--- config.mk ---
export PLATFORM = asap7
export DESIGN_NAME = clk_div_bank_flat
export DESIGN_NICKNAME = d
export VERILOG_FILES = /design/src/rtl/clk_div_bank_if.sv /design/src/rtl/clk_div_bank.sv /design/src/flat_wrapper.sv
export SDC_FILE = /design/constraint.sdc
export NUM_CORES = 1
export LEC_CHECK = 0
export BUFFER_PORTS_ARGS = -buffer_cell BUFx2_ASAP7_75t_R
export CORE_MARGIN = 1
export CORE_UTILIZATION = 60
export CORNER = BC
export CTS_BUF_LIST = BUFx16f_ASAP7_75t_R
export CTS_CLUSTER_DIAMETER = 10
export DETAILED_ROUTE_END_ITERATION = 8
export GPL_TIMING_DRIVEN = 0
export PLACE_DENSITY_LB_ADDON = 0.3
export RECOVER_POWER = 25
export SYNTH_ARGS = -nofsm -noshare
export SYNTH_HDL_FRONTEND = slang
export SYNTH_SLANG_ARGS = --single-unit
--- constraint.sdc ---
# times in ps, capacitances in fF
create_clock -name clk_i -period 730 [get_ports clk_i]
set_input_delay 109.5 -clock clk_i [delete_from_list [all_inputs] [get_ports clk_i]]
set_output_delay 109.5 -clock clk_i [all_outputs]
set_load 2 [all_outputs]
--- src/rtl/clk_div_bank_if.sv ---
// Divide-ratio write port for clk_div_bank: strobe, channel, ratio and acknowledge.
// The master drives the write; the divider bank returns a one-cycle acknowledge.
interface clk_div_bank_if #(
  parameter int unsigned CHW = 2,
  parameter int unsigned DW  = 16
);
  logic           wr_en;
  logic [CHW-1:0] wr_ch;
  logic [DW-1:0]  wr_div;
  logic           wr_ack;

  modport master (
    output wr_en,
    output wr_ch,
    output wr_div,
    input  wr_ack
  );

  modport slave (
    input  wr_en,
    input  wr_ch,
    input  wr_div,
    output wr_ack
  );
endinterface

--- src/rtl/clk_div_bank.sv ---
// Multi-channel clock-enable generator: per-channel TICK enable and near-50% square wave,
// runtime ratios applied at period boundaries, global SYNC phase realign.
module clk_div_bank #(
  parameter int unsigned NCH         = 4,
  parameter int unsigned DW          = 16,
  parameter int unsigned CHW         = 2,
  parameter int unsigned DEFAULT_DIV = 2
) (
  input  logic               clk_i,
  input  logic               clr_i,
  input  logic [NCH-1:0]     run_i,
  input  logic               sync_i,
  clk_div_bank_if.slave      wr_bus,
  output logic [NCH-1:0]     pend_o,
  output logic [NCH-1:0]     tick_o,
  output logic [NCH-1:0]     sqw_o
);

  localparam logic [DW-1:0] One    = DW'(1);
  localparam logic [DW-1:0] DivRst = DW'(DEFAULT_DIV);

  logic [CHW-1:0] wr_ch;
  logic [DW-1:0]  wr_val;
  logic           ack_d, ack_q;

  assign wr_ch  = wr_bus.wr_ch;
  // A zero ratio has no meaning; treat it as divide-by-one.
  assign wr_val = (wr_bus.wr_div == '0) ? One : wr_bus.wr_div;
  assign ack_d  = wr_bus.wr_en && (32'(wr_ch) < NCH);

  always_ff @(posedge clk_i) begin
    if (clr_i) begin
      ack_q <= 1'b0;
    end else begin
      ack_q <= ack_d;
    end
  end

  assign wr_bus.wr_ack = ack_q;

  for (genvar g = 0; g < NCH; g++) begin : gen_ch
    logic [DW-1:0] div_q, div_d;
    logic [DW-1:0] sdiv_q, sdiv_d;
    logic [DW-1:0] cnt_q, cnt_d;
    logic [DW-1:0] cnt_nxt, hi;
    logic          pend_q, pend_d;
    logic          tick_q, tick_d;
    logic          sqw_q, sqw_d;
    logic          hit, last;

    assign hit     = wr_bus.wr_en && (32'(wr_ch) == g);
    assign last    = (cnt_q == div_q - One);
    assign cnt_nxt = last ? '0 : cnt_q + One;
    // High phase is ceil(div/2), so odd ratios spend the extra cycle high.
    assign hi      = div_q - (div_q >> 1);

    always_comb begin
      div_d  = div_q;
      sdiv_d = sdiv_q;
      pend_d = pend_q;
      cnt_d  = cnt_q;
      tick_d = 1'b0;
      sqw_d  = sqw_q;

      if (sync_i) begin
        cnt_d = '0;
        sqw_d = 1'b1;
        if (hit) begin
          div_d  = wr_val;
          pend_d = 1'b0;
        end else if (pend_q) begin
          div_d  = sdiv_q;
          pend_d = 1'b0;
        end
      end else if (run_i[g]) begin
        cnt_d  = cnt_nxt;
        tick_d = last;
        sqw_d  = (cnt_nxt < hi);
        if (last && pend_q) begin
          div_d  = sdiv_q;
          pend_d = 1'b0;
        end
        // A write landing on the wrap edge is held for the following wrap.
        if (hit) begin
          sdiv_d = wr_val;
          pend_d = 1'b1;
        end
      end else if (hit) begin
        div_d  = wr_val;
        cnt_d  = '0;
        pend_d = 1'b0;
      end
    end

    always_ff @(posedge clk_i) begin
      if (clr_i) begin
        div_q  <= DivRst;
        sdiv_q <= DivRst;
        pend_q <= 1'b0;
        cnt_q  <= '0;
        tick_q <= 1'b0;
        sqw_q  <= 1'b0;
      end else begin
        div_q  <= div_d;
        sdiv_q <= sdiv_d;
        pend_q <= pend_d;
        cnt_q  <= cnt_d;
        tick_q <= tick_d;
        sqw_q  <= sqw_d;
      end
    end

    assign pend_o[g] = pend_q;
    assign tick_o[g] = tick_q;
    assign sqw_o[g]  = sqw_q;
  end

endmodule

--- src/flat_wrapper.sv ---
// flat-port wrapper written by rule: the top's interface ports become plain ports
module clk_div_bank_flat 
#(
  parameter int unsigned NCH         = 4,
  parameter int unsigned DW          = 16,
  parameter int unsigned CHW         = 2,
  parameter int unsigned DEFAULT_DIV = 2
)
  (clk_i, clr_i, run_i, sync_i, pend_o, tick_o, sqw_o, wr_bus_wr_en, wr_bus_wr_ch, wr_bus_wr_div, wr_bus_wr_ack);
  clk_div_bank_if #(.CHW(CHW), .DW(DW)) wr_bus_i ();
  input  logic clk_i;
  input  logic clr_i;
  input  logic [NCH-1:0] run_i;
  input  logic sync_i;
  output logic [NCH-1:0] pend_o;
  output logic [NCH-1:0] tick_o;
  output logic [NCH-1:0] sqw_o;
  input wire logic [$bits(wr_bus_i.wr_en)-1:0] wr_bus_wr_en;
  input wire logic [$bits(wr_bus_i.wr_ch)-1:0] wr_bus_wr_ch;
  input wire logic [$bits(wr_bus_i.wr_div)-1:0] wr_bus_wr_div;
  output wire logic [$bits(wr_bus_i.wr_ack)-1:0] wr_bus_wr_ack;
  assign wr_bus_i.wr_en = wr_bus_wr_en;
  assign wr_bus_i.wr_ch = wr_bus_wr_ch;
  assign wr_bus_i.wr_div = wr_bus_wr_div;
  assign wr_bus_wr_ack = wr_bus_i.wr_ack;
  clk_div_bank #(.NCH(NCH), .DW(DW), .CHW(CHW), .DEFAULT_DIV(DEFAULT_DIV)) u_core (.clk_i(clk_i), .clr_i(clr_i), .run_i(run_i), .sync_i(sync_i), .wr_bus(wr_bus_i), .pend_o(pend_o), .tick_o(tick_o), .sqw_o(sqw_o));
endmodule
--- asap7_excerpts/config.mk ---
# Some lines of asap7/config.mk
# A value set with ?= is a default, which the design's own settings replace.
export DONT_USE_CELLS          = *x1p*_ASAP7* *xp*_ASAP7*
export DONT_USE_CELLS          += SDF* ICG*
export IO_PLACER_H             ?= M4
export IO_PLACER_V             ?= M5
export MIN_ROUTING_LAYER       ?= M2
export MIN_CLK_ROUTING_LAYER   ?= M4
export MAX_ROUTING_LAYER       ?= M7
--- asap7_excerpts/tech.lef ---
# Some lines of asap7/lef/asap7_tech_1x_201209.lef
LAYER M2
  TYPE ROUTING ;
  DIRECTION HORIZONTAL ;
  WIDTH 0.018 ;
  PITCH 0.045 0.036 ;
END M2
LAYER M3
  TYPE ROUTING ;
  DIRECTION VERTICAL ;
  PITCH 0.036 ;
  WIDTH 0.018 ;
END M3
LAYER M4
  TYPE ROUTING ;
  DIRECTION HORIZONTAL ;
  PITCH 0.048 ;
  WIDTH 0.024 ;
END M4
LAYER M5
  TYPE ROUTING ;
  DIRECTION VERTICAL ;
  PITCH 0.048 ;
  WIDTH 0.024 ;
END M5
LAYER M6
  TYPE ROUTING ;
  DIRECTION HORIZONTAL ;
  PITCH 0.064 ;
  WIDTH 0.032 ;
END M6
LAYER M7
  TYPE ROUTING ;
  DIRECTION VERTICAL ;
  PITCH 0.064 ;
  WIDTH 0.032 ;
  TYPE ROUTING ;
  DIRECTION VERTICAL ;
END M7
# Some lines of asap7/lef/asap7sc7p5t_28_R_1x_220121a.lef
SITE asap7sc7p5t
  CLASS CORE ;
  SIZE 0.054 BY 0.270 ;
END asap7sc7p5t
--- asap7_excerpts/setRC.tcl ---
# Some lines of asap7/setRC.tcl
# Resistance in kohm and capacitance in fF, per um of wire. Final timing uses extracted values instead.
set_layer_rc -layer M2 -resistance 4.62311E-02 -capacitance 1.84542E-01
set_layer_rc -layer M3 -resistance 3.63251E-02 -capacitance 1.53955E-01
set_layer_rc -layer M4 -resistance 2.03083E-02 -capacitance 1.89434E-01
set_layer_rc -layer M5 -resistance 1.93005E-02 -capacitance 1.71593E-01
set_layer_rc -layer M6 -resistance 1.18619E-02 -capacitance 1.76146E-01
set_layer_rc -layer M7 -resistance 1.25311E-02 -capacitance 1.47030E-01
set_wire_rc -signal -resistance 3.23151E-02 -capacitance 1.73323E-01
set_wire_rc -clock -resistance 5.13971E-02 -capacitance 1.44549E-01
--- asap7_excerpts/cells.lib ---
/* An excerpt, not the whole library; the values are those that the flow read. It holds, for a
   selection of cell families, the type with the most instances after synthesis of run 1. Some cells
   of the worst setup path after synthesis of run 1 are included. Some of that path's arcs have
   their delay table, with only the index points near the path's slews and loads. Where several
   tables fit an arc's edges, the slowest sets its delay; tables that set no delay on this path are
   left out. Further tables are examples, with their first few index points only. All files have the
   units and conditions of the first. Everything else is left out. */
/* asap7/lib/NLDM/asap7sc7p5t_AO_RVT_FF_nldm_211120.lib.gz */
library (asap7sc7p5t_AO_RVT_FF_nldm_211120) {
  delay_model : table_lookup;
  capacitive_load_unit (1,ff);
  leakage_power_unit : "1pW";
  time_unit : "1ps";
  voltage_unit : "1V";
  input_threshold_pct_fall : 50;
  input_threshold_pct_rise : 50;
  nom_temperature : 0;
  nom_voltage : 0.77;
  output_threshold_pct_fall : 50;
  output_threshold_pct_rise : 50;
  slew_lower_threshold_pct_fall : 10;
  slew_lower_threshold_pct_rise : 10;
  slew_upper_threshold_pct_fall : 90;
  slew_upper_threshold_pct_rise : 90;
  operating_conditions (PVT_0P77V_0C) {
    process : 1;
    temperature : 0;
    voltage : 0.77;
  }
  lu_table_template (delay_template_7x7_x1) {
    variable_1 : input_net_transition;
    variable_2 : total_output_net_capacitance;
  }
  cell (AO32x1_ASAP7_75t_R) {
    area : 0.11664;
    pin (Y) {
      direction : output;
      function : "(A1 * A2 * A3) + (B1 * B2)";
      timing () {
        related_pin : "B1";
        timing_sense : positive_unate;
        timing_type : combinational;
        when : "(A1 * A2 * !A3 * B2)";
        cell_fall (delay_template_7x7_x1) {
          index_1 ("5, 10");
          index_2 ("0.72, 1.44");
          values ( \
            "20.4311, 22.8672", \
            "21.7358, 24.1981" \
          );
        }
      }
    }
    pin (A1) {
      direction : input;
      capacitance : 0.555933;
      rise_capacitance : 0.551033;
      fall_capacitance : 0.555933;
    }
    pin (A2) {
      direction : input;
      capacitance : 0.469737;
      rise_capacitance : 0.469737;
      fall_capacitance : 0.466388;
    }
    pin (A3) {
      direction : input;
      capacitance : 0.517448;
      rise_capacitance : 0.517448;
      fall_capacitance : 0.513832;
    }
    pin (B1) {
      direction : input;
      capacitance : 0.485909;
      rise_capacitance : 0.485159;
      fall_capacitance : 0.485909;
    }
    pin (B2) {
      direction : input;
      capacitance : 0.443089;
      rise_capacitance : 0.443089;
      fall_capacitance : 0.437955;
    }
  }
}
/* asap7/lib/NLDM/asap7sc7p5t_INVBUF_RVT_FF_nldm_220122.lib.gz */
library (asap7sc7p5t_INVBUF_RVT_FF_nldm_211120) {
  lu_table_template (delay_template_7x7_x1) {
    variable_1 : input_net_transition;
    variable_2 : total_output_net_capacitance;
  }
  cell (BUFx2_ASAP7_75t_R) {
    area : 0.0729;
    leakage_power () {
      value : 86.9786;
    }
    pin (Y) {
      direction : output;
      function : "A";
      timing () {
        related_pin : "A";
        timing_sense : positive_unate;
        timing_type : combinational;
        cell_rise (delay_template_7x7_x1) {
          index_1 ("5, 10, 20");
          index_2 ("2.88, 5.76, 11.52");
          values ( \
            "15.1458, 19.2469, 27.0069", \
            "16.6819, 20.7855, 28.5441", \
            "19.4002, 23.4934, 31.2509" \
          );
        }
      }
    }
    pin (A) {
      direction : input;
      capacitance : 0.577042;
      rise_capacitance : 0.577042;
      fall_capacitance : 0.576706;
    }
  }
}
/* asap7/lib/NLDM/asap7sc7p5t_OA_RVT_FF_nldm_211120.lib.gz */
library (asap7sc7p5t_OA_RVT_FF_nldm_211120) {
  power_lut_template (power_template_7x7_x1) {
    variable_1 : input_transition_time;
    variable_2 : total_output_net_capacitance;
  }
  cell (OA21x2_ASAP7_75t_R) {
    area : 0.10206;
    leakage_power () {
      value : 118.393;
    }
    pin (Y) {
      direction : output;
      function : "(A1 * B) + (A2 * B)";
      internal_power () {
        related_pin : "B";
        when : "(!A1 * A2)";
        rise_power (power_template_7x7_x1) {
          index_1 ("5, 10, 20");
          index_2 ("1.44, 2.88, 5.76");
          values ( \
            "0.2211, 0.231332, 0.242734", \
            "0.215092, 0.224645, 0.236653", \
            "0.210249, 0.217085, 0.221296" \
          );
        }
      }
    }
    pin (A1) {
      direction : input;
      capacitance : 0.618357;
      rise_capacitance : 0.61012;
      fall_capacitance : 0.618357;
    }
    pin (A2) {
      direction : input;
      capacitance : 0.64849;
      rise_capacitance : 0.64849;
      fall_capacitance : 0.648421;
    }
    pin (B) {
      direction : input;
      capacitance : 0.636321;
      rise_capacitance : 0.636321;
      fall_capacitance : 0.629252;
    }
  }
}
/* asap7/lib/NLDM/asap7sc7p5t_SIMPLE_RVT_FF_nldm_211120.lib.gz */
library (asap7sc7p5t_SIMPLE_RVT_FF_nldm_250407) {
  lu_table_template (delay_template_7x7) {
    variable_1 : input_net_transition;
    variable_2 : total_output_net_capacitance;
  }
  cell (AND5x1_ASAP7_75t_R) {
    area : 0.11664;
    pin (Y) {
      direction : output;
      function : "(A * B * C * D * E)";
      timing () {
        related_pin : "D";
        timing_sense : positive_unate;
        timing_type : combinational;
        cell_rise (delay_template_7x7) {
          index_1 ("20, 40, 80");
          index_2 ("5.76, 11.52, 23.04");
          values ( \
            "45.0067, 60.9195, 91.405", \
            "47.126, 63.0928, 93.5832", \
            "50.1902, 66.3245, 96.971" \
          );
        }
      }
    }
    pin (A) {
      direction : input;
      capacitance : 0.565781;
      rise_capacitance : 0.563914;
      fall_capacitance : 0.565781;
    }
    pin (B) {
      direction : input;
      capacitance : 0.521039;
      rise_capacitance : 0.521039;
      fall_capacitance : 0.510908;
    }
    pin (C) {
      direction : input;
      capacitance : 0.519626;
      rise_capacitance : 0.519626;
      fall_capacitance : 0.508592;
    }
    pin (D) {
      direction : input;
      capacitance : 0.519304;
      rise_capacitance : 0.519304;
      fall_capacitance : 0.507665;
    }
    pin (E) {
      direction : input;
      capacitance : 0.560405;
      rise_capacitance : 0.560405;
      fall_capacitance : 0.547897;
    }
  }
  cell (NAND2x1_ASAP7_75t_R) {
    area : 0.08748;
    cell_leakage_power : 73.0228;
    leakage_power () {
      value : 73.0228;
    }
    pin (Y) {
      direction : output;
      function : "(!A) + (!B)";
    }
    pin (A) {
      direction : input;
      capacitance : 1.07898;
      rise_capacitance : 1.07898;
      fall_capacitance : 1.04531;
    }
    pin (B) {
      direction : input;
      capacitance : 1.08055;
      rise_capacitance : 1.07894;
      fall_capacitance : 1.08055;
    }
  }
  cell (OR5x1_ASAP7_75t_R) {
    area : 0.11664;
    pin (Y) {
      direction : output;
      function : "(A) + (B) + (C) + (D) + (E)";
      timing () {
        related_pin : "E";
        timing_sense : positive_unate;
        timing_type : combinational;
        cell_fall (delay_template_7x7) {
          index_1 ("5, 10, 20");
          index_2 ("1.44, 2.88");
          values ( \
            "34.6834, 39.835", \
            "35.5111, 40.6736", \
            "36.968, 42.1233" \
          );
        }
      }
    }
    pin (A) {
      direction : input;
      capacitance : 0.56734;
      rise_capacitance : 0.56734;
      fall_capacitance : 0.565436;
    }
    pin (B) {
      direction : input;
      capacitance : 0.522478;
      rise_capacitance : 0.511084;
      fall_capacitance : 0.522478;
    }
    pin (C) {
      direction : input;
      capacitance : 0.520474;
      rise_capacitance : 0.508527;
      fall_capacitance : 0.520474;
    }
    pin (D) {
      direction : input;
      capacitance : 0.52088;
      rise_capacitance : 0.508005;
      fall_capacitance : 0.52088;
    }
    pin (E) {
      direction : input;
      capacitance : 0.561649;
      rise_capacitance : 0.547954;
      fall_capacitance : 0.561649;
    }
  }
  cell (XOR2x2_ASAP7_75t_R) {
    area : 0.16038;
    pin (Y) {
      direction : output;
      function : "(A * !B) + (!A * B)";
      timing () {
        related_pin : "A";
        timing_sense : non_unate;
        timing_type : combinational;
        cell_fall (delay_template_7x7) {
          index_1 ("10, 20, 40");
          index_2 ("1.44, 2.88");
          values ( \
            "20.2846, 22.86", \
            "23.4707, 26.0325", \
            "28.8609, 31.5017" \
          );
        }
      }
    }
    pin (A) {
      direction : input;
      capacitance : 0.995826;
      rise_capacitance : 0.918719;
      fall_capacitance : 0.995826;
    }
    pin (B) {
      direction : input;
      capacitance : 1.08174;
      rise_capacitance : 1.08174;
      fall_capacitance : 1.0752;
    }
  }
}
/* asap7/lib/NLDM/asap7sc7p5t_SEQ_RVT_FF_nldm_220123.lib */
library (asap7sc7p5t_SEQ_RVT_FF_nldm_220123) {
  power_lut_template (passive_power_template_7x1) {
    variable_1 : input_transition_time;
  }
  cell (DFFHQNx1_ASAP7_75t_R) {
    area : 0.2916;
    leakage_power () {
      value : 150.698;
    }
    pin (QN) {
      direction : output;
      function : "IQN";
    }
    pin (CLK) {
      direction : input;
      capacitance : 0.52201;
      rise_capacitance : 0.517449;
      fall_capacitance : 0.52201;
      internal_power () {
        when : "(!D * !QN)";
        fall_power (passive_power_template_7x1) {
          index_1 ("5, 10, 20");
          values ( \
            "0.729938, 0.724046, 0.718802" \
          );
        }
      }
    }
    pin (D) {
      direction : input;
      capacitance : 0.62135;
      rise_capacitance : 0.62135;
      fall_capacitance : 0.619256;
    }
    ff (IQN,IQNN) {
      clocked_on : "CLK";
      next_state : "!D";
    }
  }
}
The excerpt's cells in the synthesized netlist of run 1
{ "synth_cell_usage": {"columns": ["cell", "count", "total_area_um2"], "rows": [
  ["DFFHQNx1", 205, 59.778],
  ["BUFx2", 199, 14.507],
  ["NAND2x1", 187, 16.359],
  ["OA21x2", 179, 18.269],
  ["XOR2x2", 60, 9.623],
  ["OR5x1", 30, 3.499],
  ["AND5x1", 24, 2.799],
  ["AO32x1", 15, 1.750],
  ["types not in the excerpt (37)", 1292, 132.401],
  ["total", 2191, 258.985]
]} }

Cell delays on the worst setup path before layout of run 1
Ideal clock, no wire load.
{ "synth_launch": {"path_kind": "register to register", "launch_clk_at_ps": 0.0} }
{ "synth_path_arcs": {"columns": ["cell", "arc", "edges", "in_slew_ps", "load_cap_fF", "arc_delay_ps", "out_arrival_ps"], "rows": [
  ["DFFHQNx1", "CLK to QN", "rise to rise", 0.0, 1.09, 33.9, 33.9],
  ["BUFx2", "A to Y", "rise to rise", 15.0, 8.13, 25.3, 59.2],
  ["AND5x2", "C to Y", "rise to rise", 27.0, 7.53, 40.9, 100.2],
  ["AND5x1", "D to Y", "rise to rise", 30.0, 1.99, 35.6, 135.8],
  ["XOR2x2", "A to Y", "rise to fall", 19.8, 1.22, 23.0, 158.8],
  ["OR4x1", "A to Y", "fall to fall", 8.0, 1.60, 25.7, 184.6],
  ["OR5x1", "E to Y", "fall to fall", 14.5, 1.91, 37.9, 222.4],
  ["BUFx2", "A to Y", "fall to fall", 17.7, 7.42, 25.4, 247.9],
  ["AO21x1", "A1 to Y", "fall to fall", 21.4, 0.66, 18.7, 266.6],
  ["OR4x1", "A to Y", "fall to fall", 7.2, 0.63, 21.8, 288.4],
  ["OA21x2", "B to Y", "fall to fall", 9.4, 1.10, 13.5, 301.9],
  ["AO21x1", "A2 to Y", "fall to fall", 7.3, 0.49, 13.4, 315.3],
  ["AO32x1", "B1 to Y", "fall to fall", 6.1, 0.94, 21.5, 336.8],
  ["AOI221x1", "B2 to Y", "fall to rise", 9.8, 0.62, 10.7, 347.5]
]} }
{ "synth_capture": {"arrival_ps": 347.5, "required_time_ps": 716.5, "path_slack_ps": 369.0} }

==> results of run 1 <==
per-layer routing:
metal	vias up	global-route usage [%]	wire, um
M1	7823	-	-
M2	11130	31.64	2116
M3	1181	27.45	2832
M4	78	2.324	648
M5	2	1.494	72
M6	0	0	1
M7	-	0	0
stage by stage:
step / setup slack (ps) / utilization, % / area, um2 / hold WS [ps] / total power [mW]
detailed placement: 341.1 / 62.51 / 266.0 / 44.79 / 0.6882
global route: 320.5 / 64.41 / 274.1 / 47.14 / 1.130
floorplan: 369.0 / - / 259.0 / 43.55 / 0.6540
global placement: 342.3 / 62.51 / 266.0 / 44.55 / 0.6859
finish: 332.4 / 64.41 / 274.1 / 45.14 / 1.109
CTS: 332.2 / 64.41 / 274.1 / 45.43 / 1.109
flip-flops by register name (all words and copies together), names as in the netlist:
name                  flops
u_core.wr_bus.wr_ack      1
u_core.gen_ch.cnt_q      64
u_core.gen_ch.pend_q      4
u_core.gen_ch.sdiv_q     64
u_core.gen_ch.tick_q      4
u_core.gen_ch.div_q      64
u_core.gen_ch.sqw_q       4
placed cells by master (no fill, tap or decap), types with 12 or more instances in the layout:
master    count
AOI21x1      45
AOI211x1     12
INVx1       123
OR4x1        47
BUFx16f      17
OR3x1       104
OA211x2     150
XNOR2x2     122
AND2x2       69
OA21x2      179
OR5x1        30
NAND2x1     187
OAI22x1      13
AO21x1      128
BUFx2       234
DFFHQNx1    205
OR2x2        42
AO32x1       15
XOR2x2       60
NOR2x1      158
AND4x1       47
AND3x1      108
OAI21x1      41
AND5x1       24
logic make-up after synthesis:
group	count (synthesis)	share of synthesized area (%)
AO/OA/AOI/OAI	620	26.68
XOR/XNOR	184	11.41
adder cells (fa/ha/maj)	6	0.3040
buffers and inverters	333	8.157
flip-flops	205	23.08
AND/OR/NAND/NOR	843	30.37
cell type report:
class,instances,area share [%]
flip-flops and latches,205,21.81
inverters,122,1.947
plain buffers,211,5.761
repair buffers,35,0.9309
multi-input cells,1653,64.97
clock buffers,17,1.990
clock inverters,11,0.9682
well taps,152,1.617
synthesized netlist by cell type, drive strengths merged:
master	instances
AO22	8
OR5	30
OR4	47
BUF	211
OA22	3
OA31	1
OA21	179
NAND3	11
AO31	5
DFFHQN	205
AO32	15
AOI22	5
AO221	5
AOI211	12
AOI21	45
NOR3	9
AO33	1
XOR2	60
XNOR2	124
AND4	49
AND5	26
NOR2	158
OR3	106
OA211	150
AOI221	1
AO211	5
OA222	1
AND3	109
OR2	42
OA221	1
INV	122
AO21	129
MAJ	6
AND2	69
OAI22	13
OAI21	41
NAND2	187
power breakdown:
group          switching (mW)  internal [mW]  leakage [nW]
clock network           0.203          0.230          6.83
registers             0.00576          0.437          33.4
logic                   0.127          0.107           160
how the worst min path moves through the flow:
stage	start	end	slack, ps	cells past startpoint
after CTS	u_core.gen_ch[1].pend_q$_SDFFE_PP0P_	u_core.gen_ch[1].pend_q$_SDFFE_PP0P_	45	2
final	u_core.gen_ch[1].pend_q$_SDFFE_PP0P_	u_core.gen_ch[1].pend_q$_SDFFE_PP0P_	45	2
after detailed placement	u_core.gen_ch[1].pend_q$_SDFFE_PP0P_	u_core.gen_ch[1].pend_q$_SDFFE_PP0P_	45	2
after global placement	u_core.gen_ch[1].pend_q$_SDFFE_PP0P_	u_core.gen_ch[1].pend_q$_SDFFE_PP0P_	45	2
after floorplan	u_core.gen_ch[1].pend_q$_SDFFE_PP0P_	u_core.gen_ch[1].pend_q$_SDFFE_PP0P_	44	2
after global routing	u_core.gen_ch[1].pend_q$_SDFFE_PP0P_	u_core.gen_ch[1].pend_q$_SDFFE_PP0P_	47	2
critical path: cells and delay by family (launching register included):
| family | cells | cell delay [ps] |
|---|---|---|
| buffers and inverters | 2 | 56 |
| and+or+nand+nor | 5 | 174 |
| xor gates and xnor gates | 1 | 25 |
| DFF | 1 | 38 |
| AOI/OAI and AO/OA | 5 | 83 |
==> out/qor.yml, run 1 <==
synth_top_area_share_pct: 23.08
setup_viol: 0
cp_max_fo: 10
clock-root-buffer: "BUFx16f"
r2r_cells: 13
grt_pass1_vias: 17950
clkTransAtPathRegs_ps: 15
wl_per_cell_um: 2.357
finalCritPeriodShare_pct: 54.46
dp_cells: 2378
crit_chain: "BUFx2 > AND5x2 > AND5x1 > XOR2x2 > OR4x1 > OR5x1 > BUFx2 > AO21x1 > OR4x1 > OA21x2 > AO21x1 > AO32x1 > AOI221x1"
skew_ps: 6.644
yosys_warnings: 1
timing.slew.headroom_pct: 77.70
syn-instance-count: 2191
hold_viol_final: 0
end_kind: "register"
cap_violations: 0
p_per_area_nw_per_um2: 4047
postCtsHoldBufs: 0
syn_nets: 2217
drtIter0Drc: 576
slew_violations: 0
synth_area_um2: 259.0
yosys-top-cells-area: "DFFHQNx1, XNOR2x2, OA21x2, OA211x2, NAND2x1"
cts_setup_buffers: 0
clk_latency_ps: 57
drive_gt1_share_pct: 41.08
syn_area_per_cell_um2: 0.1182
period_needed_ps: 397.6
critPathMaxStageDelay_ps: 43
area_growth_pct: 5.827
cts_sinks: 205
io_pins: 39
vias: 20210
r2r_end: "u_core.gen_ch[1].sqw_q$_SDFFE_PP0P_"
required_ps: 771
avgViaCountPerCell: 8.400
cts_buffers: 16
multi_input_area_um2: 178.1
crit_start: "u_core.gen_ch[1].div_q[2]$_SDFFE_PP0P_"
fin_cells: 2406
timing.rr.start: "u_core.gen_ch[1].div_q[2]$_SDFFE_PP0P_"
synth_seq_cells: 205
cp_slowest_cell: "OR5x1"
cts_resized: 0
start_util_pct: 60.87
synth_cell_types: 45
p_leak_nw: 200.3
dp_hpwl_um: 4221
die_y_um: 22.78
outcome: "finished clean"
clockBufferDepth: 3
synth_area_leader_cell: "DFFHQNx1"
cts_tree: "done"
postRouteAntennaNets: 0
die_width_um: 22.78
startpoint_type: "register"
grt_max_degree: 25
first_pass_iters: 4
hp-class: "register to register"
wl_um: 5671
grt.overflow.total: 0
portBuffers: 35
yosysSeqAreaShare_pct: 23.08
seq_area_um2: 59.78
ff2ff_setup_slack_ps: 332
crit_end: "u_core.gen_ch[1].sqw_q$_SDFFE_PP0P_"
drcViolationCount: 0
globalplace.congestion: 0.6201
arrival_ps: 439
grt_pass1_wl_um: 8950
irDropWorstVdd_uv: 3154
worst_pin_slew_ps: 71.37
max_clock_freq_mhz: 2515
row_count: 76
htree_levels: 1
rsz0062_at_grt: "false"
n_antenna_cell: 0
final_nets: 2270
critPathKind: "register to register"
core_region_area_um2: 425.5
dieArea_um2: 518.7
setup_tns_ps: 0
track_usage_pct: 13.05
fillerInstances: 2278
No activity file was read; power rests on OpenSTA's default activity.
==> inputs of run 2 (changes only) <==
--- a/config.mk
+++ b/config.mk
@@ -7,7 +7,7 @@
 export LEC_CHECK = 0
 export BUFFER_PORTS_ARGS = -buffer_cell BUFx2_ASAP7_75t_R
 export CORE_MARGIN = 1
-export CORE_UTILIZATION = 60
+export CORE_UTILIZATION = 58
 export CORNER = BC
 export CTS_BUF_LIST = BUFx16f_ASAP7_75t_R
 export CTS_CLUSTER_DIAMETER = 10
==> constraint.sdc (replaced) <==
# times in ps, capacitances in fF
create_clock -name clk_i -period 330 [get_ports clk_i]
set_input_delay 49.5 -clock clk_i [delete_from_list [all_inputs] [get_ports clk_i]]
set_output_delay 49.5 -clock clk_i [all_outputs]
set_load 2 [all_outputs]
==> run 2 against run 1 <==
Design area is 6.7% higher; die area is 3.2% higher; global-route usage is 0.16 points lower; sequential share of layout area is 1.4 points lower; critical endpoint unchanged; largest power group is now clock; combinational power grew to 2.5 times the previous value; the run now ends with negative setup slack unresolved.
==> out/qor.yml, run 2 (synthesis gave the netlist of run 1 again) <==
htree_levels: 1  # unchanged
core_region_area_um2: 437.8  # was 425.5 um2
dp_hpwl_um: 4240  # was 4221 um
die_width_um: 23.13  # was 22.78 um
critPathKind: "register to register"  # unchanged
wl_um: 5985  # was 5671 um
slew_violations: 0  # unchanged
placed_area_um2: 267.3  # was 266.0 um2
sw_frac_of_total_pct: 29.76  # was 30.27%
vias: 21050  # was 20210
row_count: 77  # was 76
postCtsHoldBufs: 0  # unchanged
cap_violations: 0  # unchanged
period_needed_ps: 343.5  # was 397.6 ps
cts_tree: "done"  # unchanged
p_switching_uw: 770.0  # was 335.8 uW
clockBufferDepth: 3  # unchanged
portBuffers: 35  # unchanged
avgViaCountPerCell: 8.307  # was 8.400
p_per_area_nw_per_um2: 8848  # was 4047 nW/um2
final_common_cell: "DFFHQNx1"  # was BUFx2
power.internal_mw: 1.817  # was 773.3 uW
timing.slew.headroom_pct: 78.18  # was 77.70%
p_leak_nw: 227.0  # was 200.3 nW
clkTransAtPathRegs_ps: 12  # was 15 ps
end_kind: "register"  # unchanged
fin_cells: 2534  # was 2406
worst_pin_slew_ps: 69.84  # was 71.37 ps
irDropWorstVdd_uv: 6494  # was 3154 uV
area_growth_pct: 12.91  # was 5.827%
fillerInstances: 2127  # was 2278
outcome: "finished, violations left"  # was finished clean
violations: "negative setup slack"
track_usage_pct: 12.90  # was 13.05%
cp_max_fo: 10  # unchanged
finalCritPeriodShare_pct: 104.1  # was 54.46%
drive_gt1_share_pct: 46.18  # was 41.08%
largestRegisters: "u_core.gen_ch.cnt_q (64), u_core.gen_ch.div_q (64), u_core.gen_ch.sdiv_q (64)"  # unchanged
drcViolationCount: 0  # unchanged
globalplace.congestion: 0.6089  # was 0.6201
startpoint_type: "register"  # unchanged
skew_ps: 5.857  # was 6.644 ps
clock-root-buffer: "BUFx16f"  # unchanged
n_antenna_cell: 0  # unchanged
io_pins: 39  # unchanged
grt_max_degree: 23  # was 25
start_util_pct: 59.15  # was 60.87%
die_y_um: 23.13  # was 22.78 um
postRouteAntennaNets: 0  # unchanged
dp_cells: 2380  # was 2378
fin_util_pct: 66.79  # was 64.41%
cts_buffers: 17  # was 16
grt_pass1_vias: 18400  # was 17950
final_nets: 2396  # was 2270
rsz0062_at_grt: "true"  # was false
design_area_um2: 292.4  # was 274.1 um2
totalPowerFinal_mw: 2.587  # was 1.109 mW
max_clock_freq_mhz: 2911  # was 2515 MHz
layout_common_cells: "DFFHQNx1, BUFx2, NAND2x1"  # was BUFx2, DFFHQNx1, NAND2x1
wl_per_cell_um: 2.362  # was 2.357 um
seqPwrFrac_pct: 37.9  # was 39.9%
setup_slack_ps: -13.51  # was 332.4 ps
arrival_ps: 386  # was 439 ps
setup_viol: 30  # was 0
comb_power_share_pct: 22.9  # was 21.1%
hold_viol_final: 0  # unchanged
drtIter0Drc: 492  # was 576
dieArea_um2: 535.0  # was 518.7 um2
grt_pass1_wl_um: 9186  # was 8950 um
cts_sinks: 205  # unchanged
required_ps: 373  # was 771 ps
grt.overflow.total: 0  # unchanged
hp-class: "input port to register"  # was register to register
clk_latency_ps: 58  # was 57 ps
first_pass_iters: 4  # unchanged
p_clk_share_pct: 39.2  # was 39.0%
-- run 2: metal layers --
metal | track usage (%) | vias up | routed length (um)
M7 | 0 | - | 0
M2 | 31.11 | 11590 | 2201
M6 | 0 | 0 | 0
M3 | 27.29 | 1306 | 3030
M1 | - | 8077 | -
M5 | 1.624 | 0 | 85
M4 | 2.117 | 77 | 668
-- run 2: cell type report --
class / instances / area [um2] / share of cell area (%)
inverters: 122 / 5.336 / 1.825
clock inverters: 10 / 2.508 / 0.8576
clock buffers: 19 / 6.094 / 2.084
flip-flops and latches: 205 / 59.81 / 20.45
multi-input cells: 1654 / 181.1 / 61.92
well taps: 154 / 4.491 / 1.536
plain buffers: 207 / 18.21 / 6.227
repair buffers: 163 / 14.90 / 5.095
-- run 2: power groups by stage --
| stage | clock [mW] | combinational, mW | sequential (mW) |
|---|---|---|---|
| CTS | 1.02 | 0.566 | 0.982 |
| finish | 1.02 | 0.592 | 0.980 |
| floorplan | 0 | 0.443 | 1.01 |
| global placement | 0 | 0.513 | 1.01 |
| detailed placement | 0 | 0.517 | 1.01 |
| global route | 1.05 | 0.611 | 0.981 |
-- run 2: repair_timing --
item / 4_1_cts / 5_1_grt
gates resized for setup: 66 / 61
pin swaps: 55 / 69
gates cloned: 5 / 6
endpoints found under the setup margin: 102 / 76
setup buffers: 88 / 30
-- run 2: path summary, 6_finish.rpt --
kind	start	to	slack, ps	cells past startpoint
max reg2reg	u_core.gen_ch[1].div_q[8]$_SDFFE_PP0P_	u_core.gen_ch[1].sqw_q$_SDFFE_PP0P_	-14	13
min	wr_bus_wr_en	u_core.wr_bus.wr_ack$_SDFF_PP0_	11	2
min reg2reg	u_core.gen_ch[1].pend_q$_SDFFE_PP0P_	u_core.gen_ch[1].pend_q$_SDFFE_PP0P_	45	2
max	u_core.gen_ch[1].div_q[8]$_SDFFE_PP0P_	u_core.gen_ch[1].sqw_q$_SDFFE_PP0P_	-14	13
-- run 2: critical path, cell delays in order, from the launching register on --
cell	delay, ps
DFFHQNx1	39
BUFx6f	17
AND4x2	32
AND5x2	32
XOR2x2	21
OR4x1	26
OR5x1	38
BUFx3	20
AND3x1	11
OR4x1	27
OA21x2	14
AO21x1	14
AO32x1	23
AOI221x1	11
-- run 2: through the flow --
step / hold WS [ps] / setup TNS [ps] / setup WS [ps]
detailed placement: 44.80 / -1765 / -38.88
CTS: 2.835 / -64.22 / -17.14
finish: 10.60 / -241.0 / -13.51
global route: 7.479 / -548.9 / -22.14
floorplan: 43.55 / -38.08 / -13.95
global placement: 44.38 / -1583 / -38.72
